This run uses the ASAP7 PDK with modified .lib files. The gates' delay, capacitance and power values were changed, so the results differ from those of the original ASAP7. The other PDK files (.lef, .gds, wire RC) are unchanged.

[config.mk]
export PLATFORM = asap7
export DESIGN_NAME = video_stream_gen
export DESIGN_NICKNAME = d
export VERILOG_FILES = /design/src/rtl/video_stream_pkg.sv /design/src/rtl/video_stream_gen_pattern.sv /design/src/rtl/video_stream_gen.sv
export SDC_FILE = /design/constraint.sdc
export NUM_CORES = 1
export LEC_CHECK = 0
export ABC_CLOCK_PERIOD_IN_PS = 540
export BUFFER_PORTS_ARGS = -buffer_cell BUFx2_ASAP7_75t_R
export CELL_PAD_IN_SITES_DETAIL_PLACEMENT = 1
export CELL_PAD_IN_SITES_GLOBAL_PLACEMENT = 1
export CORE_ASPECT_RATIO = 1.1
export CORE_MARGIN = 0.75
export CORE_UTILIZATION = 50
export CORNER = TC
export CTS_CLUSTER_DIAMETER = 30
export DETAILED_ROUTE_END_ITERATION = 12
export PLACE_DENSITY = 0.82
export RECOVER_POWER = 25
export SYNTH_ARGS = -nofsm -noshare
export SYNTH_HDL_FRONTEND = slang
export SYNTH_SLANG_ARGS = --single-unit
export TC_NLDM_LIB_FILES = /design/modified/asap7sc7p5t_AO_RVT_TT_nldm_211120.lib /design/modified/asap7sc7p5t_INVBUF_RVT_TT_nldm_220122.lib /design/modified/asap7sc7p5t_OA_RVT_TT_nldm_211120.lib /design/modified/asap7sc7p5t_SIMPLE_RVT_TT_nldm_211120.lib /design/modified/asap7sc7p5t_SEQ_RVT_TT_nldm_220123.lib
[constraint.sdc]
# times in ps, capacitances in fF
create_clock -name Cclk -period 540 [get_ports Cclk]
set_input_delay 54 -clock Cclk [delete_from_list [all_inputs] [get_ports Cclk]]
set_output_delay 54 -clock Cclk [all_outputs]
set_load 2 [all_outputs]
[src/rtl/video_stream_pkg.sv]
// Shared types and constants for the AXI4-Stream test-pattern generator.
package video_stream_pkg;

  typedef enum logic [1:0] {
    IDLE = 2'd0,
    LINE = 2'd1,
    HGAP = 2'd2,
    VGAP = 2'd3
  } vsg_state_t;

  localparam logic [23:0] BAR_WHITE   = 24'hFFFFFF;
  localparam logic [23:0] BAR_YELLOW  = 24'hFFFF00;
  localparam logic [23:0] BAR_CYAN    = 24'h00FFFF;
  localparam logic [23:0] BAR_GREEN   = 24'h00FF00;
  localparam logic [23:0] BAR_MAGENTA = 24'hFF00FF;
  localparam logic [23:0] BAR_RED     = 24'hFF0000;
  localparam logic [23:0] BAR_BLUE    = 24'h0000FF;
  localparam logic [23:0] BAR_BLACK   = 24'h000000;

  localparam logic [1:0] PAT_BARS  = 2'd0;
  localparam logic [1:0] PAT_GRAD  = 2'd1;
  localparam logic [1:0] PAT_CHECK = 2'd2;
  localparam logic [1:0] PAT_FLAT  = 2'd3;

  function automatic logic [23:0] bar_colour(input logic [2:0] idx);
    logic [23:0] c;
    case (idx)
      3'd0:    c = BAR_WHITE;
      3'd1:    c = BAR_YELLOW;
      3'd2:    c = BAR_CYAN;
      3'd3:    c = BAR_GREEN;
      3'd4:    c = BAR_MAGENTA;
      3'd5:    c = BAR_RED;
      3'd6:    c = BAR_BLUE;
      3'd7:    c = BAR_BLACK;
      default: c = BAR_BLACK;
    endcase
    return c;
  endfunction

endpackage

[src/rtl/video_stream_gen_pattern.sv]
// Registered pixel function: computes the colour of the pixel about to be
// presented and captures it when the top level loads a new beat.
module vsg_pattern
  import video_stream_pkg::*;
(
  input  logic        Cclk,
  input  logic        rstn,
  input  logic        load,
  input  logic [1:0]  pat,
  input  logic [2:0]  bar,
  input  logic [7:0]  x,
  input  logic [7:0]  y,
  input  logic [7:0]  frame,
  output logic [23:0] tdata
);

  logic [23:0] pix_s;

  // Colour selection for the requested pattern.
  always_comb begin
    pix_s = 24'h000000;
    case (pat)
      PAT_BARS:  pix_s = bar_colour(bar);
      PAT_GRAD:  pix_s = {x, y, x ^ y};
      PAT_CHECK: begin
        if ((x[3] ^ y[3]) == 1'b0) begin
          pix_s = 24'hFFFFFF;
        end else begin
          pix_s = 24'h000000;
        end
      end
      PAT_FLAT:  pix_s = {frame, ~frame, frame};
      default:   pix_s = 24'h000000;
    endcase
  end

  // Pixel register; holds while the sink stalls.
  always_ff @(posedge Cclk or negedge rstn) begin
    if (!rstn) begin
      tdata <= 24'h000000;
    end else if (load) begin
      tdata <= pix_s;
    end
  end

endmodule

[src/rtl/video_stream_gen.sv]
// AXI4-Stream video master producing whole frames of a selectable test
// pattern with tuser on start-of-frame and tlast on end-of-line.
module video_stream_gen
  import video_stream_pkg::*;
#(
  parameter int H_ACTIVE = 640,
  parameter int V_ACTIVE = 480,
  parameter int H_GAP    = 16,
  parameter int V_GAP    = 64
) (
  input  logic        Cclk,
  input  logic        rstn,
  input  logic        Enable,
  input  logic [1:0]  Pattern,
  output logic [23:0] m_axis_video_tdata,
  output logic        m_axis_video_tvalid,
  output logic        m_axis_video_tuser,
  output logic        m_axis_video_tlast,
  input  logic        m_axis_video_tready,
  output logic        FrameDone,
  output logic        Busy
);

  localparam int XW    = $clog2(H_ACTIVE);
  localparam int YW    = (V_ACTIVE > 1) ? $clog2(V_ACTIVE) : 1;
  localparam int GMAX  = (H_GAP > V_GAP) ? ((H_GAP > 1) ? H_GAP : 1)
                                        : ((V_GAP > 1) ? V_GAP : 1);
  localparam int GW    = $clog2(GMAX + 1);
  localparam int BAR_W = H_ACTIVE / 8;
  localparam int BCW   = (BAR_W > 1) ? $clog2(BAR_W) : 1;

  localparam logic [XW-1:0]  X_LAST  = XW'(H_ACTIVE - 1);
  localparam logic [YW-1:0]  Y_LAST  = YW'(V_ACTIVE - 1);
  localparam logic [GW-1:0]  HG_LAST = GW'((H_GAP > 0) ? H_GAP - 1 : 0);
  localparam logic [GW-1:0]  VG_END  = GW'(V_GAP);
  localparam logic [GW-1:0]  VG_PRE  = GW'((V_GAP > 0) ? V_GAP - 1 : 0);
  localparam logic [BCW-1:0] BC_LAST = BCW'(BAR_W - 1);

  vsg_state_t     state_r, state_n_s;
  logic [XW-1:0]  x_r, x_n_s;
  logic [YW-1:0]  y_r, y_n_s;
  logic [GW-1:0]  gap_r, gap_n_s;
  logic [7:0]     frame_r, frame_n_s;
  logic [2:0]     bar_r, bar_n_s;
  logic [BCW-1:0] bcnt_r, bcnt_n_s;
  logic [1:0]     pat_r, pat_n_s;
  logic           tvalid_r, tvalid_n_s;
  logic           tuser_r, tuser_n_s;
  logic           tlast_r, tlast_n_s;
  logic           fdone_r, fdone_n_s;
  logic           busy_r;
  logic           load_s, drop_s;
  logic           accept_s, x_last_s, y_last_s;
  logic [7:0]     x8_s, y8_s;

  assign accept_s = tvalid_r & m_axis_video_tready;
  assign x_last_s = (x_r == X_LAST);
  assign y_last_s = (y_r == Y_LAST);
  assign x8_s     = 8'(x_n_s);
  assign y8_s     = 8'(y_n_s);

  // State register.
  always_ff @(posedge Cclk or negedge rstn) begin
    if (!rstn) begin
      state_r <= IDLE;
    end else begin
      state_r <= state_n_s;
    end
  end

  // Next-state decode; Enable only matters in IDLE and at the VGAP exit.
  always_comb begin
    state_n_s = state_r;
    case (state_r)
      IDLE: begin
        if (Enable) begin
          state_n_s = LINE;
        end else begin
          state_n_s = IDLE;
        end
      end
      LINE: begin
        if (accept_s && x_last_s && y_last_s) begin
          state_n_s = VGAP;
        end else if (accept_s && x_last_s && (H_GAP > 0)) begin
          state_n_s = HGAP;
        end else begin
          state_n_s = LINE;
        end
      end
      HGAP: begin
        if (gap_r == HG_LAST) begin
          state_n_s = LINE;
        end else begin
          state_n_s = HGAP;
        end
      end
      VGAP: begin
        if ((gap_r == VG_END) && Enable) begin
          state_n_s = LINE;
        end else if (gap_r == VG_END) begin
          state_n_s = IDLE;
        end else begin
          state_n_s = VGAP;
        end
      end
      default: state_n_s = IDLE;
    endcase
  end

  // Datapath decode: which beat to load next, counter updates, flag values.
  always_comb begin
    load_s    = 1'b0;
    drop_s    = 1'b0;
    x_n_s     = x_r;
    y_n_s     = y_r;
    bar_n_s   = bar_r;
    bcnt_n_s  = bcnt_r;
    pat_n_s   = pat_r;
    gap_n_s   = gap_r;
    frame_n_s = frame_r;
    fdone_n_s = 1'b0;
    case (state_r)
      IDLE: begin
        if (Enable) begin
          load_s   = 1'b1;
          x_n_s    = {XW{1'b0}};
          y_n_s    = {YW{1'b0}};
          bar_n_s  = 3'd0;
          bcnt_n_s = {BCW{1'b0}};
          pat_n_s  = Pattern;
        end else begin
          drop_s = 1'b1;
        end
      end
      LINE: begin
        if (accept_s && !x_last_s) begin
          load_s = 1'b1;
          x_n_s  = x_r + XW'(1'b1);
          // Bar index advances every BAR_W pixels without a divider.
          if (bcnt_r == BC_LAST) begin
            bcnt_n_s = {BCW{1'b0}};
            bar_n_s  = bar_r + 3'd1;
          end else begin
            bcnt_n_s = bcnt_r + BCW'(1'b1);
          end
        end else if (accept_s && !y_last_s && (H_GAP == 0)) begin
          load_s   = 1'b1;
          x_n_s    = {XW{1'b0}};
          y_n_s    = y_r + YW'(1'b1);
          bar_n_s  = 3'd0;
          bcnt_n_s = {BCW{1'b0}};
        end else if (accept_s && !y_last_s) begin
          drop_s  = 1'b1;
          gap_n_s = {GW{1'b0}};
        end else if (accept_s) begin
          drop_s    = 1'b1;
          gap_n_s   = {GW{1'b0}};
          x_n_s     = {XW{1'b0}};
          y_n_s     = {YW{1'b0}};
          frame_n_s = frame_r + 8'd1;
          fdone_n_s = (V_GAP == 0);
        end else begin
          load_s = 1'b0;
        end
      end
      HGAP: begin
        if (gap_r == HG_LAST) begin
          load_s   = 1'b1;
          x_n_s    = {XW{1'b0}};
          y_n_s    = y_r + YW'(1'b1);
          bar_n_s  = 3'd0;
          bcnt_n_s = {BCW{1'b0}};
        end else begin
          gap_n_s = gap_r + GW'(1'b1);
        end
      end
      VGAP: begin
        // FrameDone is registered, so it is raised one cycle ahead of the exit.
        if ((gap_r == VG_END) && Enable) begin
          load_s   = 1'b1;
          x_n_s    = {XW{1'b0}};
          y_n_s    = {YW{1'b0}};
          bar_n_s  = 3'd0;
          bcnt_n_s = {BCW{1'b0}};
          pat_n_s  = Pattern;
        end else if (gap_r == VG_END) begin
          drop_s = 1'b1;
        end else begin
          gap_n_s   = gap_r + GW'(1'b1);
          fdone_n_s = (gap_r == VG_PRE);
        end
      end
      default: drop_s = 1'b1;
    endcase

    if (load_s) begin
      tvalid_n_s = 1'b1;
      tuser_n_s  = (x_n_s == {XW{1'b0}}) && (y_n_s == {YW{1'b0}});
      tlast_n_s  = (x_n_s == X_LAST);
    end else if (drop_s) begin
      tvalid_n_s = 1'b0;
      tuser_n_s  = 1'b0;
      tlast_n_s  = 1'b0;
    end else begin
      tvalid_n_s = tvalid_r;
      tuser_n_s  = tuser_r;
      tlast_n_s  = tlast_r;
    end
  end

  // Counters and registered stream/status outputs.
  always_ff @(posedge Cclk or negedge rstn) begin
    if (!rstn) begin
      x_r      <= {XW{1'b0}};
      y_r      <= {YW{1'b0}};
      gap_r    <= {GW{1'b0}};
      frame_r  <= 8'd0;
      bar_r    <= 3'd0;
      bcnt_r   <= {BCW{1'b0}};
      pat_r    <= 2'd0;
      tvalid_r <= 1'b0;
      tuser_r  <= 1'b0;
      tlast_r  <= 1'b0;
      fdone_r  <= 1'b0;
      busy_r   <= 1'b0;
    end else begin
      x_r      <= x_n_s;
      y_r      <= y_n_s;
      gap_r    <= gap_n_s;
      frame_r  <= frame_n_s;
      bar_r    <= bar_n_s;
      bcnt_r   <= bcnt_n_s;
      pat_r    <= pat_n_s;
      tvalid_r <= tvalid_n_s;
      tuser_r  <= tuser_n_s;
      tlast_r  <= tlast_n_s;
      fdone_r  <= fdone_n_s;
      busy_r   <= (state_n_s != IDLE);
    end
  end

  vsg_pattern u_pattern (
    .Cclk  (Cclk),
    .rstn  (rstn),
    .load  (load_s),
    .pat   (pat_n_s),
    .bar   (bar_n_s),
    .x     (x8_s),
    .y     (y8_s),
    .frame (frame_n_s),
    .tdata (m_axis_video_tdata)
  );

  assign m_axis_video_tvalid = tvalid_r;
  assign m_axis_video_tuser  = tuser_r;
  assign m_axis_video_tlast  = tlast_r;
  assign FrameDone           = fdone_r;
  assign Busy                = busy_r;

endmodule

[asap7_excerpts/config.mk]
# Excerpt of asap7/config.mk
# The design's config.mk overrides what is set with ?=.
export DONT_USE_CELLS          = *x1p*_ASAP7* *xp*_ASAP7*
export DONT_USE_CELLS          += SDF* ICG*
export MIN_ROUTING_LAYER       ?= M2
export MIN_CLK_ROUTING_LAYER   ?= M4
export MAX_ROUTING_LAYER       ?= M7
[asap7_excerpts/tech.lef]
# Excerpt of asap7/lef/asap7_tech_1x_201209.lef
LAYER M1
  TYPE ROUTING ;
  DIRECTION VERTICAL ;
  PITCH 0.036 ;
  WIDTH 0.018 ;
END M1
LAYER M2
  TYPE ROUTING ;
  DIRECTION HORIZONTAL ;
  WIDTH 0.018 ;
  PITCH 0.045 0.036 ;
END M2
LAYER M3
  TYPE ROUTING ;
  DIRECTION VERTICAL ;
  PITCH 0.036 ;
  WIDTH 0.018 ;
END M3
LAYER M4
  TYPE ROUTING ;
  DIRECTION HORIZONTAL ;
  PITCH 0.048 ;
  WIDTH 0.024 ;
END M4
LAYER M5
  TYPE ROUTING ;
  DIRECTION VERTICAL ;
  PITCH 0.048 ;
  WIDTH 0.024 ;
END M5
LAYER M6
  TYPE ROUTING ;
  DIRECTION HORIZONTAL ;
  PITCH 0.064 ;
  WIDTH 0.032 ;
END M6
LAYER M7
  TYPE ROUTING ;
  DIRECTION VERTICAL ;
  PITCH 0.064 ;
  WIDTH 0.032 ;
  TYPE ROUTING ;
  DIRECTION VERTICAL ;
END M7
# Excerpt of asap7/lef/asap7sc7p5t_28_R_1x_220121a.lef
SITE asap7sc7p5t
  CLASS CORE ;
  SIZE 0.054 BY 0.270 ;
END asap7sc7p5t
[asap7_excerpts/setRC.tcl]
# Excerpt of asap7/setRC.tcl
# kohm/um and fF/um, for estimates until the routed wires are extracted.
set_layer_rc -layer M2 -resistance 4.62311E-02 -capacitance 1.84542E-01
set_layer_rc -layer M3 -resistance 3.63251E-02 -capacitance 1.53955E-01
set_layer_rc -layer M4 -resistance 2.03083E-02 -capacitance 1.89434E-01
set_layer_rc -layer M5 -resistance 1.93005E-02 -capacitance 1.71593E-01
set_layer_rc -layer M6 -resistance 1.18619E-02 -capacitance 1.76146E-01
set_layer_rc -layer M7 -resistance 1.25311E-02 -capacitance 1.47030E-01
set_wire_rc -signal -resistance 3.23151E-02 -capacitance 1.73323E-01
set_wire_rc -clock -resistance 5.13971E-02 -capacitance 1.44549E-01
[asap7_excerpts/modified/cells.lib]
/* modified .lib: these are not the original PDK's values */
/* Excerpt of the modified library that the flow read. It holds, for a selection of cell families,
   the type with the most instances after synthesis (run 1). Some cells of the worst setup path
   after synthesis (run 1) are included. Delay tables are given for some arcs of that path, cut to
   the rows and columns near its slews and loads. Of an arc's conditions, only those that set its
   delay on the path are kept. The other tables are samples, cut to their first index points. Units
   and nominal conditions, the same in each file, are given once. Everything else is left out. */
/* /design/modified/asap7sc7p5t_AO_RVT_TT_nldm_211120.lib (modified) */
library (asap7sc7p5t_AO_RVT_TT_nldm_211120) {
  delay_model : table_lookup;
  capacitive_load_unit (1,ff);
  leakage_power_unit : "1pW";
  time_unit : "1ps";
  voltage_unit : "1V";
  input_threshold_pct_fall : 50;
  input_threshold_pct_rise : 50;
  nom_voltage : 0.7;
  output_threshold_pct_fall : 50;
  output_threshold_pct_rise : 50;
  slew_lower_threshold_pct_fall : 10;
  slew_lower_threshold_pct_rise : 10;
  slew_upper_threshold_pct_fall : 90;
  slew_upper_threshold_pct_rise : 90;
  lu_table_template (delay_template_7x7_x1) {
    variable_1 : input_net_transition;
    variable_2 : total_output_net_capacitance;
  }
  power_lut_template (power_template_7x7_x1) {
    variable_1 : input_transition_time;
    variable_2 : total_output_net_capacitance;
  }
  cell (AOI22x1_ASAP7_75t_R) {
    area : 0.1458;
    leakage_power () {
      value : 125.203;
    }
    pin (Y) {
      direction : output;
      function : "(!A1 * !B1) + (!A1 * !B2) + (!A2 * !B1) + (!A2 * !B2)";
      max_capacitance : 46.08;
      timing () {
        related_pin : "B2";
        timing_sense : negative_unate;
        timing_type : combinational;
        when : "(!A1 * A2 * B1)";
        cell_rise (delay_template_7x7_x1) {
          index_1 ("5, 10, 20, 40");
          index_2 ("0.72, 1.44");
          values ( \
            "8.58603, 10.6393", \
            "9.51194, 11.5877", \
            "11.2727, 13.4036", \
            "13.8751, 16.3977" \
          );
        }
      }
      internal_power () {
        related_pin : "B2";
        when : "(!A1 * !A2 * B1)";
        rise_power (power_template_7x7_x1) {
          index_1 ("5, 10");
          index_2 ("0.72, 1.44");
          values ( \
            "0.535531, 0.540584", \
            "0.525226, 0.531479" \
          );
        }
      }
    }
    pin (A1) {
      direction : input;
      capacitance : 1.27479;
    }
    pin (A2) {
      direction : input;
      capacitance : 1.43451;
    }
    pin (B1) {
      direction : input;
      capacitance : 1.16317;
    }
    pin (B2) {
      direction : input;
      capacitance : 1.33441;
    }
  }
}
/* /design/modified/asap7sc7p5t_INVBUF_RVT_TT_nldm_220122.lib (modified) */
library (asap7sc7p5t_INVBUF_RVT_TT_nldm_211120) {
  lu_table_template (delay_template_7x7_x1) {
    variable_1 : input_net_transition;
    variable_2 : total_output_net_capacitance;
  }
  power_lut_template (power_template_7x7_x1) {
    variable_1 : input_transition_time;
    variable_2 : total_output_net_capacitance;
  }
  cell (BUFx2_ASAP7_75t_R) {
    area : 0.0729;
    leakage_power () {
      value : 65.4845;
    }
    pin (Y) {
      direction : output;
      function : "A";
      max_capacitance : 92.16;
    }
    pin (A) {
      direction : input;
      capacitance : 0.625106;
    }
  }
  cell (BUFx6f_ASAP7_75t_R) {
    area : 0.1458;
    pin (Y) {
      direction : output;
      function : "A";
      max_capacitance : 184.32;
      timing () {
        related_pin : "A";
        timing_sense : positive_unate;
        timing_type : combinational;
        cell_fall (delay_template_7x7_x1) {
          index_1 ("10, 20");
          index_2 ("5.76, 11.52");
          values ( \
            "13.756, 16.3555", \
            "16.2004, 18.8002" \
          );
        }
      }
    }
    pin (A) {
      direction : input;
      capacitance : 1.40736;
    }
  }
  cell (INVx1_ASAP7_75t_R) {
    area : 0.04374;
    leakage_power () {
      value : 32.7416;
    }
    pin (Y) {
      direction : output;
      function : "!A";
      max_capacitance : 46.08;
      timing () {
        related_pin : "A";
        timing_sense : negative_unate;
        timing_type : combinational;
        cell_rise (delay_template_7x7_x1) {
          index_1 ("5, 10");
          index_2 ("0.72, 1.44, 2.88");
          values ( \
            "6.21643, 8.85712, 14.018", \
            "7.82942, 10.4543, 15.5816" \
          );
        }
      }
      internal_power () {
        related_pin : "A";
        rise_power (power_template_7x7_x1) {
          index_1 ("5, 10");
          index_2 ("0.72, 1.44");
          values ( \
            "0.178717, 0.183393", \
            "0.170868, 0.17528" \
          );
        }
      }
    }
    pin (A) {
      direction : input;
      capacitance : 0.731515;
    }
  }
}
/* /design/modified/asap7sc7p5t_OA_RVT_TT_nldm_211120.lib (modified) */
library (asap7sc7p5t_OA_RVT_TT_nldm_211120) {
  lu_table_template (delay_template_7x7_x1) {
    variable_1 : input_net_transition;
    variable_2 : total_output_net_capacitance;
  }
  cell (OA21x2_ASAP7_75t_R) {
    area : 0.10206;
    leakage_power () {
      value : 133.367;
    }
    pin (Y) {
      direction : output;
      function : "(A1 * B) + (A2 * B)";
      max_capacitance : 92.16;
    }
    pin (A1) {
      direction : input;
      capacitance : 0.504762;
    }
    pin (A2) {
      direction : input;
      capacitance : 0.532251;
    }
    pin (B) {
      direction : input;
      capacitance : 0.521115;
    }
  }
  cell (OA22x2_ASAP7_75t_R) {
    area : 0.1458;
    pin (Y) {
      direction : output;
      function : "(A1 * B1) + (A1 * B2) + (A2 * B1) + (A2 * B2)";
      max_capacitance : 92.16;
      timing () {
        related_pin : "B2";
        timing_sense : positive_unate;
        timing_type : combinational;
        when : "(A1 * !A2 * !B1)";
        cell_fall (delay_template_7x7_x1) {
          index_1 ("10, 20");
          index_2 ("1.44, 2.88");
          values ( \
            "31.0984, 35.2602", \
            "34.6964, 38.8493" \
          );
        }
      }
    }
    pin (A1) {
      direction : input;
      capacitance : 0.497984;
    }
    pin (A2) {
      direction : input;
      capacitance : 0.533135;
    }
    pin (B1) {
      direction : input;
      capacitance : 0.455138;
    }
    pin (B2) {
      direction : input;
      capacitance : 0.50474;
    }
  }
}
/* /design/modified/asap7sc7p5t_SIMPLE_RVT_TT_nldm_211120.lib (modified) */
library (asap7sc7p5t_SIMPLE_RVT_TT_nldm_211120) {
  lu_table_template (delay_template_7x7_x1) {
    variable_1 : input_net_transition;
    variable_2 : total_output_net_capacitance;
  }
  cell (AND2x2_ASAP7_75t_R) {
    area : 0.08748;
    leakage_power () {
      value : 77.8887;
    }
    pin (Y) {
      direction : output;
      function : "(A * B)";
      max_capacitance : 92.16;
      timing () {
        related_pin : "A";
        timing_sense : positive_unate;
        timing_type : combinational;
        cell_rise (delay_template_7x7_x1) {
          index_1 ("5, 10, 20");
          index_2 ("1.44, 2.88");
          values ( \
            "12.9503, 15.3383", \
            "13.7575, 16.1383", \
            "15.296, 17.6728" \
          );
        }
      }
    }
    pin (A) {
      direction : input;
      capacitance : 0.575158;
    }
    pin (B) {
      direction : input;
      capacitance : 0.626323;
    }
  }
  cell (NAND2x1_ASAP7_75t_R) {
    area : 0.08748;
    leakage_power () {
      value : 33.7571;
    }
    pin (Y) {
      direction : output;
      function : "(!A) + (!B)";
      max_capacitance : 46.08;
      timing () {
        related_pin : "A";
        timing_sense : negative_unate;
        timing_type : combinational;
        cell_rise (delay_template_7x7_x1) {
          index_1 ("5, 10, 20");
          index_2 ("0.72, 1.44");
          values ( \
            "9.33939, 12.0072", \
            "10.8833, 13.6386", \
            "14.1756, 16.879" \
          );
        }
      }
    }
    pin (A) {
      direction : input;
      capacitance : 1.0595;
    }
    pin (B) {
      direction : input;
      capacitance : 1.05965;
    }
  }
  cell (NOR2x1_ASAP7_75t_R) {
    area : 0.08748;
    leakage_power () {
      value : 29.5426;
    }
    pin (Y) {
      direction : output;
      function : "(!A * !B)";
      max_capacitance : 46.08;
      timing () {
        related_pin : "B";
        timing_sense : negative_unate;
        timing_type : combinational;
        cell_rise (delay_template_7x7_x1) {
          index_1 ("20, 40");
          index_2 ("0.72, 1.44");
          values ( \
            "8.71731, 11.2359", \
            "11.1297, 14.4939" \
          );
        }
      }
    }
    pin (A) {
      direction : input;
      capacitance : 1.33181;
    }
    pin (B) {
      direction : input;
      capacitance : 1.35285;
    }
  }
  cell (OR3x1_ASAP7_75t_R) {
    area : 0.08748;
    leakage_power () {
      value : 71.1263;
    }
    pin (Y) {
      direction : output;
      function : "(A) + (B) + (C)";
      max_capacitance : 46.08;
    }
    pin (A) {
      direction : input;
      capacitance : 0.550103;
    }
    pin (B) {
      direction : input;
      capacitance : 0.514348;
    }
    pin (C) {
      direction : input;
      capacitance : 0.514614;
    }
  }
  cell (OR5x1_ASAP7_75t_R) {
    area : 0.11664;
    pin (Y) {
      direction : output;
      function : "(A) + (B) + (C) + (D) + (E)";
      max_capacitance : 46.08;
      timing () {
        related_pin : "D";
        timing_sense : positive_unate;
        timing_type : combinational;
        cell_fall (delay_template_7x7_x1) {
          index_1 ("20, 40");
          index_2 ("0.72, 1.44");
          values ( \
            "40.1913, 43.993", \
            "43.1727, 46.9855" \
          );
        }
      }
    }
    pin (A) {
      direction : input;
      capacitance : 0.480495;
    }
    pin (B) {
      direction : input;
      capacitance : 0.43679;
    }
    pin (C) {
      direction : input;
      capacitance : 0.435246;
    }
    pin (D) {
      direction : input;
      capacitance : 0.435831;
    }
    pin (E) {
      direction : input;
      capacitance : 0.470528;
    }
  }
  cell (TIEHIx1_ASAP7_75t_R) {
    area : 0.04374;
    leakage_power () {
      value : 0.561173;
    }
    pin (H) {
      direction : output;
      function : "1";
    }
  }
  cell (XNOR2x2_ASAP7_75t_R) {
    area : 0.16038;
    pin (Y) {
      direction : output;
      function : "(A * B) + (!A * !B)";
      max_capacitance : 92.16;
      timing () {
        related_pin : "B";
        timing_sense : negative_unate;
        timing_type : combinational;
        when : "!A";
        cell_fall (delay_template_7x7_x1) {
          index_1 ("10, 20, 40");
          index_2 ("2.88, 5.76");
          values ( \
            "29.8175, 34.337", \
            "31.8311, 36.3445", \
            "34.8094, 39.3191" \
          );
        }
      }
    }
    pin (A) {
      direction : input;
      capacitance : 1.11855;
    }
    pin (B) {
      direction : input;
      capacitance : 1.0814;
    }
  }
  cell (XOR2x2_ASAP7_75t_R) {
    area : 0.16038;
    leakage_power () {
      value : 167.506;
    }
    pin (Y) {
      direction : output;
      function : "(A * !B) + (!A * B)";
      max_capacitance : 92.16;
    }
    pin (A) {
      direction : input;
      capacitance : 1.05896;
    }
    pin (B) {
      direction : input;
      capacitance : 1.11784;
    }
  }
}
/* /design/modified/asap7sc7p5t_SEQ_RVT_TT_nldm_220123.lib (modified) */
library (asap7sc7p5t_SEQ_RVT_TT_nldm_220123) {
  lu_table_template (delay_template_7x7) {
    variable_1 : input_net_transition;
    variable_2 : total_output_net_capacitance;
  }
  power_lut_template (passive_power_template_7x1) {
    variable_1 : input_transition_time;
  }
  cell (DFFASRHQNx1_ASAP7_75t_R) {
    area : 0.37908;
    leakage_power () {
      value : 135.621;
    }
    pin (QN) {
      direction : output;
      function : "IQN";
      max_capacitance : 46.08;
      timing () {
        related_pin : "CLK";
        timing_sense : non_unate;
        timing_type : rising_edge;
        cell_fall (delay_template_7x7) {
          index_1 ("5, 10");
          index_2 ("1.44, 2.88, 5.76");
          values ( \
            "68.0156, 78.6428, 94.355", \
            "70.0337, 80.6661, 96.3782" \
          );
        }
      }
    }
    pin (CLK) {
      direction : input;
      capacitance : 0.45827;
      internal_power () {
        when : "(!D * !RESETN * !SETN * !QN)";
        rise_power (passive_power_template_7x1) {
          index_1 ("5, 10, 20");
          values ( \
            "0.499316, 0.493882, 0.484756" \
          );
        }
      }
    }
    pin (D) {
      direction : input;
      capacitance : 0.556062;
    }
    pin (RESETN) {
      direction : input;
      capacitance : 0.732392;
    }
    pin (SETN) {
      direction : input;
      capacitance : 1.06866;
    }
    ff (IQN,IQNN) {
      clear : "!SETN";
      clocked_on : "CLK";
      next_state : "!D";
      preset : "!RESETN";
    }
  }
}
(results with the modified .lib)
After elaboration in Yosys (flattened, before gate mapping)
Memory sizes are Yosys's and may differ from the RTL's.
Index checks and enable logic that the tools add are counted.
{"block": "totals", "ff_bits": 77, "latchBits": 0, "ram_bits": 0, "rom_bits": 192, "inputBits": 6, "output_inout_bits": 29, "word_cells": 132, "memories": 1}
{"name": "(no name shown)", "words": 8, "word_bits": 24, "read_ports": 1, "rd_clocked_by_memory_dff": 0, "wr": 0, "line": "video_stream_pkg.sv:27", "source": "case (idx)"}
{"block": "classes", "add_sub_neg": 6, "n_mul": 0, "div": 0, "n_lt_le_gt_ge": 0, "n_eq_ne": 22, "shifts": 0, "mux": 68, "bitwise": 4, "n_reduce_logical": 17}
{"operator": "24-bit one-hot mux with 4 select lines", "count": 1}
{"operator": "7-bit 2-to-1 mux", "count": 11}
{"operator": "10-bit 2-to-1 mux", "count": 6}
{"operator": "9-bit 2-to-1 mux", "count": 6}
{"operator": "10-bit one-hot mux with 4 select lines", "count": 1}
{"operator": "9-bit one-hot mux with 4 select lines", "count": 1}
{"operator": "8-bit 2-to-1 mux", "count": 4}
{"operator": "7-bit one-hot mux with 4 select lines", "count": 1}
{"operator": "24-bit 2-to-1 mux", "count": 1}
{"operator": "7-bit one-hot mux with 3 select lines", "count": 1}
{"operator": "10-bit == test, second input constant", "count": 2}
{"operator": "1-bit 2-to-1 mux", "count": 18}
{"operator": "2-bit inequality test, second input constant", "count": 8}
{"operator": "3-bit 2-to-1 mux", "count": 5}
{"operator": "7-bit by 1-bit adder with 7-bit output, second input constant", "count": 2}
{"operator": "7-bit == test, second input constant", "count": 2}
{"operator": "2-bit 2-to-1 mux", "count": 7}
{"operator": "3-bit one-hot mux with 4 select lines", "count": 1}
{"operator": "10-bit by 1-bit adder with 10-bit output, second input constant", "count": 1}
{"operator": "10-bit logical NOT", "count": 1}
{"operator": "9-bit by 1-bit adder with 9-bit output, second input constant", "count": 1}
{"operator": "9-bit == test, second input constant", "count": 1}
{"operator": "9-bit logical NOT", "count": 1}
{"operator": "8-bit by 1-bit adder with 8-bit output, second input constant", "count": 1}
{"operator": "other kinds (21)", "count": 33}

Depth between registers and ports, before layout
Gate-level depths: netlist (run 1).
{"block": "depth", "depth_word": 9, "ltp_mapped": 11}

Hierarchy
Synthesis (run 1) repeated with hierarchy kept, for this count alone.
{"block": "unflattened", "cells_unflattened": 535, "area_unflattened_um2": 75.204}
{"mod": "video_stream_gen", "instances": 1, "cells_per_inst": 354, "area_per_inst_um2": 47.939, "seq_area_each_um2": 20.091}
{"mod": "vsg_pattern", "instances": 1, "cells_per_inst": 181, "area_per_inst_um2": 27.265, "seq_area_each_um2": 9.098}

Least setup slack after synthesis (run 1)
Ideal clock, no wire load.
{"block": "synth_path", "path_kind": "register to register", "startpoint": "reg y_r[0]", "endpoint": "reg u_pattern.tdata[15]", "setup_time_ps": 28.9, "arrival_ps": 377.3, "required_time_ps": 511.1, "setup_slack_ps": 133.8, "stages_incl_launch_ff": 10, "n_path_buf": 1, "cell_sequence": "DFFASRHQNx1 > OR4x2 > OR5x1 > BUFx6f > OR5x1 > OR5x1 > NOR2x1 > XNOR2x2 > OA22x2 > AOI22x1"}
{"block": "synth_via", "elab_cells_between_ends": 18, "classes_between": "1 x add/sub; 1 x eq/ne; 12 x mux; 2 x bitwise; 2 x reduce/logical"}
{"item": "start, declared", "line": "video_stream_gen.sv:41", "source": "logic [YW-1:0] y_r, y_n_s;"}
{"item": "start signal, assigned", "line": "video_stream_gen.sv:216", "source": "y_r <= {YW{1'b0}};"}
{"item": "start signal, assigned", "line": "video_stream_gen.sv:229", "source": "y_r <= y_n_s;"}
{"item": "9-bit == test", "line": "video_stream_gen.sv:58", "source": "assign y_last_s = (y_r == Y_LAST);"}
{"item": "1-bit logical NOT", "line": "video_stream_gen.sv:153", "source": "end else if (accept_s && !y_last_s) begin"}
{"item": "1-bit logical AND", "line": "video_stream_gen.sv:153"}
{"item": "8-bit 2-to-1 mux", "line": "video_stream_gen.sv:153"}
{"item": "8-bit 2-to-1 mux", "line": "video_stream_gen.sv:137", "source": "if (accept_s && !x_last_s) begin"}
{"item": "8-bit 2-to-1 mux", "line": "video_stream_gen.sv:123", "source": "case (state_r)"}
{"item": "via frame_n_s[7]", "line": "video_stream_gen.sv:43", "source": "logic [7:0] frame_r, frame_n_s;"}
{"item": "8-bit NOT", "line": "video_stream_gen_pattern.sv:32", "source": "PAT_FLAT: pix_s = {frame, ~frame, frame};"}
{"item": "24-bit one-hot mux with 4 select lines", "line": "video_stream_gen_pattern.sv:22", "source": "case (pat)"}
{"item": "end signal, assigned", "line": "video_stream_gen_pattern.sv:42", "source": "tdata <= pix_s;"}
{"item": "end, declared", "line": "video_stream_gen_pattern.sv:14", "source": "output logic [23:0] tdata"}
The timed path passes the listed nets, and every way through them passes these cells.
A chain may end at the register's enable or synchronous reset.

Worst setup path in the final report (run 1)
{"block": "layout_path", "startpoint": "reg y_r[0]", "endpoint": "reg u_pattern.tdata[0]"}
{"block": "layout_via", "elab_chain_cells": 9, "elab_cells_between_ends": 21, "classes_between": "1 x add/sub; 1 x eq/ne; 15 x mux; 2 x bitwise; 2 x reduce/logical"}
{"item": "branches (longest 8 deep; another with 9-bit by 1-bit adder with 9-bit output)"}
{"item": "24-bit one-hot mux with 4 select lines (*)", "line": "video_stream_gen_pattern.sv:22"}
Every way passes the cells marked *.

The excerpt's cells in the synthesized netlist (run 1)
{"cell": "INVx1", "count": 85, "total_area_um2": 3.718}
{"cell": "DFFASRHQNx1", "count": 77, "total_area_um2": 29.189}
{"cell": "AOI22x1", "count": 28, "total_area_um2": 4.082}
{"cell": "OA21x2", "count": 25, "total_area_um2": 2.552}
{"cell": "NAND2x1", "count": 24, "total_area_um2": 2.100}
{"cell": "AND2x2", "count": 22, "total_area_um2": 1.925}
{"cell": "OR3x1", "count": 22, "total_area_um2": 1.925}
{"cell": "NOR2x1", "count": 19, "total_area_um2": 1.662}
{"cell": "BUFx2", "count": 18, "total_area_um2": 1.312}
{"cell": "XOR2x2", "count": 9, "total_area_um2": 1.443}
{"cell": "XNOR2x2", "count": 7, "total_area_um2": 1.123}
{"cell": "OA22x2", "count": 6, "total_area_um2": 0.875}
{"cell": "OR5x1", "count": 6, "total_area_um2": 0.700}
{"cell": "BUFx6f", "count": 4, "total_area_um2": 0.583}
{"cell": "TIEHIx1", "count": 1, "total_area_um2": 0.044}
{"cell": "other types (24)", "count": 159, "total_area_um2": 19.041}
{"cell": "total", "count": 512, "total_area_um2": 72.273}

Slew, load and delay along the worst setup path after synthesis (run 1)
Ideal clock, no wire load.
{"block": "synth_path_start", "path_kind": "register to register", "launch_clk_at_ps": 0.0}
{"cell": "DFFASRHQNx1", "pins": "CLK to QN", "edge_in_out": "rise to fall", "in_slew_ps": 0.0, "load_fF": 4.27, "cell_delay_ps": 84.2}
{"cell": "OR4x2", "pins": "A to Y", "edge_in_out": "fall to fall", "in_slew_ps": 55.0, "load_fF": 3.57, "cell_delay_ps": 50.2}
{"cell": "OR5x1", "pins": "D to Y", "edge_in_out": "fall to fall", "in_slew_ps": 21.4, "load_fF": 1.41, "cell_delay_ps": 44.0}
{"cell": "BUFx6f", "pins": "A to Y", "edge_in_out": "fall to fall", "in_slew_ps": 18.3, "load_fF": 7.70, "cell_delay_ps": 16.7}
{"cell": "OR5x1", "pins": "C to Y", "edge_in_out": "fall to fall", "in_slew_ps": 9.3, "load_fF": 3.49, "cell_delay_ps": 49.0}
{"cell": "OR5x1", "pins": "E to Y", "edge_in_out": "fall to fall", "in_slew_ps": 29.8, "load_fF": 2.46, "cell_delay_ps": 50.1}
{"cell": "NOR2x1", "pins": "B to Y", "edge_in_out": "fall to rise", "in_slew_ps": 24.2, "load_fF": 1.08, "cell_delay_ps": 10.6}
{"cell": "XNOR2x2", "pins": "B to Y", "edge_in_out": "rise to fall", "in_slew_ps": 13.3, "load_fF": 3.10, "cell_delay_ps": 30.8}
{"cell": "OA22x2", "pins": "B2 to Y", "edge_in_out": "fall to fall", "in_slew_ps": 13.5, "load_fF": 1.33, "cell_delay_ps": 32.0}
{"cell": "AOI22x1", "pins": "B2 to Y", "edge_in_out": "fall to rise", "in_slew_ps": 13.3, "load_fF": 0.56, "cell_delay_ps": 9.6}
{"block": "synth_capture", "arrival_ps": 377.3, "required_time_ps": 511.1, "setup_slack_ps": 133.8}

(results with the modified .lib)
==> results_dict.tcl, run 1 <==
set metrics [dict create \
    first_global_vias 4935 \
    grt_pass1_wl_mm 2.561 \
    critPathCaptureType "register" \
    postCtsSetupRepairBufs 0 \
    num_rows 46 \
    ff2ff_setup_slack_ps 83 \
    status "completed" \
    clkSinkCount 77 \
    cts-htree-levels 3 \
    wl_m4_um 140 \
    r2r-start "y_r[0]" \
    placed_cells 693 \
    dr.pass1.iters 4 \
    n_fill_cell 1055 \
    synth_seq_cells 77 \
    drtIter0Drc 181 \
    gp_congestion 0.5827 \
    die_y_um 14.11 \
    wl_m2_um 595 \
    synthToLayoutAreaGrowth_pct 11.64 \
    r2r_end "u_pattern.tdata[0]" \
    port_buffers 34 \
    fin_cells 709 \
    worst_pin_slew_ps 249.6 \
    post_cts_resize_count 0 \
    finalHoldViolations 0 \
    antenna_cells 0 \
    fin_crit_sh_pct 84.68 \
    synth.distinct_cells 39 \
    cp-endpoint "u_pattern.tdata[0]" \
    tns_ps 0 \
    dieArea_sq_um 182.9 \
    clk_path_buf_depth 2 \
    worstPathRequired_ps 576 \
    cts_root_buf "BUFx4" \
    grt_use_total_pct 11.31 \
    die_w_um 12.96 \
    drive_gt1_share_pct 26.09 \
    cp.arrival_ps 493 \
    start_util_pct 50.83 \
    clock_skew_ps 3.597 \
    ys_warn_count 1 \
    synth-async-reset-ratio_pct 100.0 \
    synth_top_area_cell "DFFASRHQNx1" \
    nNetsFinal 618 \
    crit_type "register to register" \
    setup_viol 0 \
    syn-cell-area_sq_um 72.27 \
    netlist_top_cells_area "DFFASRHQNx1, AOI22x1, INVx1" \
    cts_tree "done" \
    start_kind "register" \
    hold_path.class "input port to async pin" \
    synth.top_cell.area_share_pct 40.39 \
    routed_wl_mm 1.636 \
    regArea_sq_um 29.19 \
    final_antenna_net_count 0 \
    core_area_sq_um 142.2 \
    period_needed_ps 457.3 \
    cap_violations 0 \
    dp_hpwl_mm 1.250 \
    routedWlPerCell_um 2.307 \
    crit_fanout 15 \
    pre_cts_ws_ps 89.26 \
    rsz0062_at_grt "no" \
    fmax_ghz 2.187 \
    slew_viol_final 0 \
    synth_common_cells "INVx1, DFFASRHQNx1, AO21x1, AOI22x1, OA21x2" \
    p_leak_nw 35.56 \
    setup_ws_ps 82.73 \
    multiInputGateArea_sq_um 37.08 \
    synth_cells 512 \
    yosysMostFrequentCell "INVx1" \
    vias 5378 \
    reg2regPathDepth 8 \
    synth_seq_area_share_pct 40.39 \
    via_per_inst 7.585 \
    clock_latency_ps 45 \
    avgSynthCellArea_sq_um 0.1412 \
    grt_max_degree 78 \
    power_density_nw_per_um2 6200 \
    p_total_mw 0.5003 \
    pin_count 35 \
    wl_m3_um 854 \
    slew_headroom_pct 22.01 \
    vdd_drop_max_uv 1680 \
    synth_flop_cell "DFFASRHQNx1" \
    numCtsBuffers 9 \
    grt.overflow.total 0 \
    clk_pin_slew_ps 18 \
    cp-startpoint "y_r[0]" \
    drc 0 \
    ctsHoldBuffers 0 \
    final_util_pct 56.75 \
]
metal layers:
layer,vias to the layer above,share of wire (%),global-route usage (%)
M2,3054,36,26.00
M7,-,0,0
M5,0,2.9,3.423
M3,339,52,23.73
M1,1939,-,-
M4,46,8.6,1.930
M6,0,0,0
where the power goes:
part | switching [mW] | internal [mW] | leakage (nW) | total, mW
combinational | 0.0484 | 0.0445 | 27.9 | 0.0929
clock | 0.0629 | 0.0593 | 1.15 | 0.122
sequential | 0.0129 | 0.272 | 6.47 | 0.285
total | 0.124 | 0.376 | 35.6 | 0.500
per-stage QoR:
stage                     hold slack [ps]  instance area, sq um
final                               34.90                 80.69
after global routing                37.43                 80.69
after CTS                           39.53                 80.69
after detailed placement            63.70                 78.86
after global placement              63.35                 78.86
after floorplan                     29.24                 75.60
kinds of logic (layout without fill, tap and decap cells):
family          count (synthesis)  count (layout)  synth area share (%)
xor+xnor                       16              16                 3.551
simple gates                  154             154                 20.92
buf+inv                       110             139                 8.251
compound gates                154             154                 26.83
flops                          77              77                 40.39
other cells                     1              77               0.06052
worst min path at each step:
| stage | to | cells past startpoint |
|---|---|---|
| final | bcnt_r[2] | 1 |
| after global routing | bcnt_r[4] | 1 |
| after CTS | pat_r[0] | 3 |
| after detailed placement | u_pattern.tdata[6] | 1 |
| after global placement | u_pattern.tdata[12] | 1 |
| after floorplan | Busy | 0 |
cell usage in the layout (no fill, tap or decap), drive strengths merged, types with 2 or more instances in the layout:
cell	synthesis	layout
AND2	24	24
AND3	7	7
AND4	6	6
AND5	7	7
AO21	28	28
AO22	4	4
AO221	4	4
AO31	2	2
AO32	6	6
AOI21	3	3
AOI211	2	2
AOI22	28	28
AOI221	8	8
BUF	25	50
DFFASRHQN	77	77
INV	85	89
NAND2	24	24
NAND3	5	5
NOR2	19	19
NOR3	5	5
OA21	25	25
OA211	19	19
OA22	6	6
OA221	2	2
OAI21	14	14
OAI22	2	2
OR2	9	9
OR3	22	22
OR4	20	20
OR5	6	6
TIEHI	1	77
XNOR2	7	7
XOR2	9	9
worst max-delay path: stages, from the launching register on:
cell and delay [ps]:
DFFASRHQNx1 94, OR4x2 53, OR5x1 70, NOR3x1 29
OA21x2 35, OA21x2 38, XOR2x2 25, NAND2x1 76
AOI22x1 19
cell type report:
cell class,count,share of cell area (%)
tie cells,77,4.174
flip-flops and latches,77,36.18
inverters,85,4.608
repair buffers,38,3.506
multi-input cells,324,45.95
clock inverters,4,0.3975
well taps,92,3.325
clock buffers,12,1.861
sequential cells by signal, indices dropped and copies added (netlist names), 2 cells and up:
name,cells
bar_r,3
bcnt_r,7
frame_r,8
gap_r,7
pat_r,2
state_r,2
u_pattern.tdata,24
x_r,10
y_r,9
Power figures use the tool's default switching activity.
==> run 2: changes to the inputs <==
--- a/config.mk
+++ b/config.mk
@@ -5,7 +5,7 @@
 export SDC_FILE = /design/constraint.sdc
 export NUM_CORES = 1
 export LEC_CHECK = 0
-export ABC_CLOCK_PERIOD_IN_PS = 540
+export ABC_CLOCK_PERIOD_IN_PS = 429
 export BUFFER_PORTS_ARGS = -buffer_cell BUFx2_ASAP7_75t_R
 export CELL_PAD_IN_SITES_DETAIL_PLACEMENT = 1
 export CELL_PAD_IN_SITES_GLOBAL_PLACEMENT = 1
==> constraint.sdc (replaced) <==
# times in ps, capacitances in fF
create_clock -name Cclk -period 429 [get_ports Cclk]
set_input_delay 42.9 -clock Cclk [delete_from_list [all_inputs] [get_ports Cclk]]
set_output_delay 42.9 -clock Cclk [all_outputs]
set_load 2 [all_outputs]
(results with the modified .lib)
==> run 2 against run 1 <==
Total power increased by 32%. Cell area increased by 2.3%. Clock-buffer cell count decreased by 1. Register-to-register slack got worse by 72 ps. Critical path type unchanged.
==> results_dict.tcl, run 2 (synthesis gave the netlist of run 1 again) <==
set metrics [dict create \
    cp.arrival_ps 442 \
    vias 5430 \
    start_util_pct 50.83 \
    port_buffers 34 \
    fin_crit_sh_pct 97.57 \
    start_kind "register" \
    worstPathCellList "OR4x2, OR5x1, BUFx3, NOR3x1, OA21x2, OA21x2, XNOR2x2, OA21x2, AOI22x1" \
    finalHoldViolations 0 \
    critPathCaptureType "register" \
    nNetsFinal 634 \
    p_leak_nw 37.44 \
    power_density_nw_per_um2 8013 \
    grt_max_degree 78 \
    dieArea_sq_um 182.9 \
    fin_cells 725 \
    post_cts_resize_count 0 \
    die_w_um 12.96 \
    cts_tree "done" \
    top_register "u_pattern.tdata" \
    wl_m3_um 872 \
    worstPathRequired_ps 453 \
    top_regs "u_pattern.tdata: 24 flops, x_r: 10 flops, y_r: 9 flops" \
    grt_pass1_wl_mm 2.649 \
    drtIter0Drc 138 \
    cts-htree-levels 3 \
    routedWlPerCell_um 2.305 \
    cap_violations 0 \
    core_area_sq_um 142.2 \
    n_fill_cell 1049 \
    tns_ps 0 \
    wl_m2_um 598 \
    slew_viol_final 0 \
    cp_slowest_cell "DFFASRHQNx1" \
    final_common_cell "INVx1" \
    synthToLayoutAreaGrowth_pct 14.18 \
    dp_hpwl_mm 1.297 \
    placed_cells 709 \
    path_common_cell "OA21x2" \
    antenna_cells 0 \
    clk_pin_slew_ps 19 \
    grt_use_total_pct 11.70 \
    largest_reg_flops 24 \
    pin_count 35 \
    crit_type "register to register" \
    hold_path.class "input port to register" \
    drc 0 \
    routed_wl_mm 1.671 \
    clk_path_buf_depth 2 \
    wl_m4_um 154 \
    layout_common_cells "INVx1, DFFASRHQNx1, TIEHIx1" \
    fmax_ghz 2.389 \
    ctsHoldBuffers 0 \
    crit_fanout 8 \
    cts_root_buf "BUFx4" \
    rsz0062_at_grt "no" \
    final_antenna_net_count 0 \
    vdd_drop_max_uv 2513 \
    slew_headroom_pct 10.00 \
    cpPeakStageDelay_ps 78 \
    worst_pin_slew_ps 288.0 \
    clock_latency_ps 46 \
    gp_congestion 0.6367 \
    period_needed_ps 418.6 \
    via_per_inst 7.490 \
    die_y_um 14.11 \
    numCtsBuffers 9 \
    clkSinkCount 77 \
    status "completed" \
    postCtsSetupRepairBufs 0 \
    drive_gt1_share_pct 27.96 \
    num_rows 46 \
    clock_skew_ps 3.463 \
    first_global_vias 5109 \
    setup_viol 0 \
    dr.pass1.iters 4 \
    grt.overflow.total 0 \
]
==> run 2: changes by cell type in the layout (fill, tap and decap cells not counted), sizes merged <==
cell,delta
INV,+1
BUF,+15
==> run 2: per-layer routing <==
metal  track usage, %  part of all wire, %  up-vias
M1                  -                    -     1971
M4              2.019                  9.2       40
M6                  0                    0        0
M3              24.94                   52      339
M2              26.37                   36     3080
M5              3.563                  2.8        0
M7                  0                    0        -
==> run 2: critical path: cells and delay by family (launching register included) <==
family,cells,cell delay [ps]
AOI/OAI and AO/OA,4,132
xor gates and xnor gates,1,31
buffers and inverters,1,23
DFF,1,78
and+or+nand+nor,3,127
==> run 2: stage by stage <==
stage | power, mW | utilization (%) | setup slack (ps) | cell area (sq um) | hold WS [ps]
finish | 0.6613 | 58.04 | 10.41 | 82.52 | 15.42
global placement | 0.4820 | 56.45 | 17.55 | 80.26 | 63.65
floorplan | 0.4631 | - | 22.81 | 75.60 | 18.14
global route | 0.6764 | 58.04 | 2.507 | 82.52 | 15.02
CTS | 0.6632 | 58.04 | 15.26 | 82.52 | 14.99
detailed placement | 0.4846 | 56.45 | 11.87 | 80.26 | 64.20
==> run 2: final timing paths <==
kind / endpoint / cells after the start / slack (ps) / startpoint
max in group asynchronous: u_pattern.tdata[3] / 1 / 326 / rstn
setup / recovery: u_pattern.tdata[14] / 9 / 10 / y_r[3]
min in group asynchronous: bcnt_r[4] / 1 / 16 / rstn
setup reg to reg: u_pattern.tdata[14] / 9 / 10 / y_r[3]
hold reg to reg: u_pattern.tdata[0] / 1 / 63 / u_pattern.tdata[0]
hold / removal: pat_r[1] / 3 / 15 / Pattern[1]
==> run 2: cell type report <==
type	count	area [sq um]	share of cell area, %
sequential	77	29.19	35.37
tie	77	3.368	4.081
tap	92	2.683	3.251
timing repair buffer	54	4.228	5.124
clock buffer	11	1.793	2.173
inverter	85	3.718	4.505
multi-input combinational	324	37.08	44.93
clock inverter	5	0.4666	0.5654
==> run 2: report_power, final <==
group          total (mW)  internal [mW]  leakage, nW  switching (mW)
registers           0.358          0.342         6.47          0.0157
logic               0.119         0.0567         29.4          0.0618
clock network       0.185         0.0972         1.56          0.0875
==> run 3: changes to the inputs <==
--- a/config.mk
+++ b/config.mk
@@ -5,16 +5,18 @@
 export SDC_FILE = /design/constraint.sdc
 export NUM_CORES = 1
 export LEC_CHECK = 0
+export ABC_AREA = 1
 export ABC_CLOCK_PERIOD_IN_PS = 429
 export BUFFER_PORTS_ARGS = -buffer_cell BUFx2_ASAP7_75t_R
 export CELL_PAD_IN_SITES_DETAIL_PLACEMENT = 1
 export CELL_PAD_IN_SITES_GLOBAL_PLACEMENT = 1
 export CORE_ASPECT_RATIO = 1.1
 export CORE_MARGIN = 0.75
-export CORE_UTILIZATION = 50
+export CORE_UTILIZATION = 49
 export CORNER = TC
 export CTS_CLUSTER_DIAMETER = 30
 export DETAILED_ROUTE_END_ITERATION = 12
+export HOLD_SLACK_MARGIN = 15.0
 export PLACE_DENSITY = 0.82
 export RECOVER_POWER = 25
 export SYNTH_ARGS = -nofsm -noshare
(results with the modified .lib)
==> run 3 against run 2 <==
First-iteration DRC count shrank 33%. Via count shrank 2.3%. Maximum frequency grew 12%. Highest routed layer unchanged. Non-clock buffer count shrank 13. Sequential share of layout area shrank 1.2 points. Register-to-register slack gained 43 ps. Cell area grew 3.4%.
==> results_dict.tcl, run 3 <==
set metrics [dict create \
    synth_comb_area_leader "simple AND/OR/NAND/NOR gates" \
    grt_max_degree 78 \
    synth_compound_area_share_pct 21.78 \
    p_sw_share_pct 33.54 \
    core_area_sq_um 154.0 \
    dp_hpwl_mm 1.284 \
    rsz0062_at_grt "no" \
    gp_congestion 0.6189 \
    fmax_ghz 2.664 \
    setup_ws_ps 53.63 \
    synth_common_cells "INVx1, NOR2x1, DFFASRHQNx1" \
    cts_tree "done" \
    synth.distinct_cells 38 \
    critPathCaptureType "register" \
    layout_common_cells "INVx1, NOR2x1, DFFASRHQNx1, TIEHIx1, AOI21x1" \
    num_rows 48 \
    yosysMostFrequentCell "INVx1" \
    avgSynthCellArea_sq_um 0.1289 \
    numCtsBuffers 9 \
    vdd_drop_max_uv 3045 \
    synth_seq_cells 77 \
    p_int_mw 0.7629 \
    power_frac_comb_pct 41.7 \
    finalHoldViolations 0 \
    clkSinkCount 77 \
    pwr-share-seq_pct 45.7 \
    routed_wl_mm 1.619 \
    slew_viol_final 0 \
    die_y_um 14.58 \
    start_kind "register" \
    cts-htree-levels 3 \
    worstPathRequired_ps 454 \
    largest_reg_flops 24 \
    synthAdderAreaFrac_pct 0 \
    netlist_top_cells_area "DFFASRHQNx1, AOI21x1, NOR2x1" \
    syn-cell-area_sq_um 76.17 \
    placed_cells 785 \
    grt_use_total_pct 10.76 \
    synthToLayoutAreaGrowth_pct 12.08 \
    vias 5303 \
    drive_gt1_share_pct 23.90 \
    fin_crit_sh_pct 87.50 \
    regArea_sq_um 29.19 \
    slew_headroom_pct 13.66 \
    crit_type "register to register" \
    setup_viol 0 \
    first_global_vias 5061 \
    top_register "u_pattern.tdata" \
    worst_pin_slew_ps 276.3 \
    pre_cts_ws_ps 55.56 \
    cp-startpoint "state_r[1]" \
    power_frac_clock_pct 12.6 \
    dr.pass1.iters 4 \
    multiInputGateArea_sq_um 39.66 \
    cap_violations 0 \
    clock_skew_ps 3.640 \
    nNetsFinal 708 \
    final_antenna_net_count 0 \
    r2r-start "state_r[1]" \
    port_buffers 34 \
    ys_warn_count 1 \
    pin_count 35 \
    clock_latency_ps 46 \
    top_regs "u_pattern.tdata: 24 flops, x_r: 10 flops, y_r: 9 flops" \
    synth-async-reset-ratio_pct 100.0 \
    dieArea_sq_um 195.1 \
    p_switching_mw 0.3851 \
    final_common_cell "INVx1" \
    cp.arrival_ps 400 \
    status "completed" \
    synth_flop_cell "DFFASRHQNx1" \
    crit_fanout 14 \
    n_fill_cell 1154 \
    drtIter0Drc 93 \
    postCtsSetupRepairBufs 0 \
    antenna_cells 0 \
    via_per_inst 6.604 \
    hold_path.class "input port to async pin" \
    synth-simple-area-share_pct 27.32 \
    period_needed_ps 375.4 \
    cts_root_buf "BUFx4" \
    drc 0 \
    grt_pass1_wl_mm 2.619 \
    grt.overflow.total 0 \
    synth.top_cell.area_share_pct 38.32 \
    power_density_nw_per_um2 13450 \
    synth_xor_area_share_pct 2.967 \
    synth_cells 591 \
    clk_pin_slew_ps 18 \
    tns_ps 0 \
    die_w_um 13.39 \
    start_util_pct 49.47 \
    clk_path_buf_depth 2 \
    synth_top_area_cell "DFFASRHQNx1" \
    routedWlPerCell_um 2.016 \
    fin_cells 803 \
    p_leak_nw 33.52 \
    synth_seq_area_share_pct 38.32 \
]
[run 3: per-layer routing]
metal	routed length, um	global-route usage [%]
M2	631	25.01
M5	29	2.496
M4	120	2.340
M7	0	0
M3	838	22.49
M6	0	0
[run 3: timing repair]
action / CTS / global route
resized for setup: 0 / 0
endpoints found under the hold margin: 2 / 0
endpoints found under the setup margin: 0 / 0
hold buffers: 2 / 0
[run 3: per-stage QoR]
stage	total power, mW	utilization, %	hold slack, ps	instance area (sq um)
after global routing	1.182	55.45	22.29	85.37
after CTS	1.152	55.45	23.08	85.37
after global placement	1.005	54.26	63.23	83.54
after floorplan	0.9406	-	18.14	79.49
final	1.148	55.45	18.43	85.37
after detailed placement	1.013	54.26	64.18	83.54
[run 3: final timing paths]
check	end	slack, ps	cells past startpoint
setup / recovery	u_pattern.tdata[13]	54	10
hold / removal	u_pattern.tdata[20]	18	1
setup reg to reg	u_pattern.tdata[13]	54	10
hold reg to reg	u_pattern.tdata[19]	63	1
max in group asynchronous	x_r[8]	331	1
min in group Cclk	pat_r[1]	25	3
[run 3: worst max-delay path: stages (launching register included)]
cell         delay [ps]
DFFASRHQNx1         101
INVx4                25
NOR2x2               27
INVx1                35
AOI21x1              27
NOR2x2               20
AOI21x1              25
XNOR2x1              23
AND2x4               26
NOR3x2               22
AOI21x1              12
[run 3: power by group through the flow]
| stage | registers [mW] | logic [mW] | clock network (mW) |
|---|---|---|---|
| 6_report | 0.524 | 0.479 | 0.145 |
| 3_5_place_dp | 0.533 | 0.479 | 0 |
| 5_1_grt | 0.527 | 0.501 | 0.155 |
| 4_1_cts | 0.524 | 0.481 | 0.147 |
| 2_1_floorplan | 0.529 | 0.411 | 0 |
| 3_3_place_gp | 0.532 | 0.474 | 0 |
[run 3: final cells by class]
| class | instances | share of cell area (%) |
|---|---|---|
| clock buffers | 13 | 1.674 |
| clock inverters | 3 | 0.2904 |
| inverters | 122 | 6.576 |
| multi-input cells | 374 | 46.46 |
| flip-flops and latches | 77 | 34.19 |
| well taps | 96 | 3.279 |
| tie cells | 77 | 3.945 |
| repair buffers | 41 | 3.587 |
[run 3: cell families after synthesis]
group,count (synthesis)
compound gates,143
xor+xnor,14
buf+inv,139
flops,77
other cells,1
simple gates,217
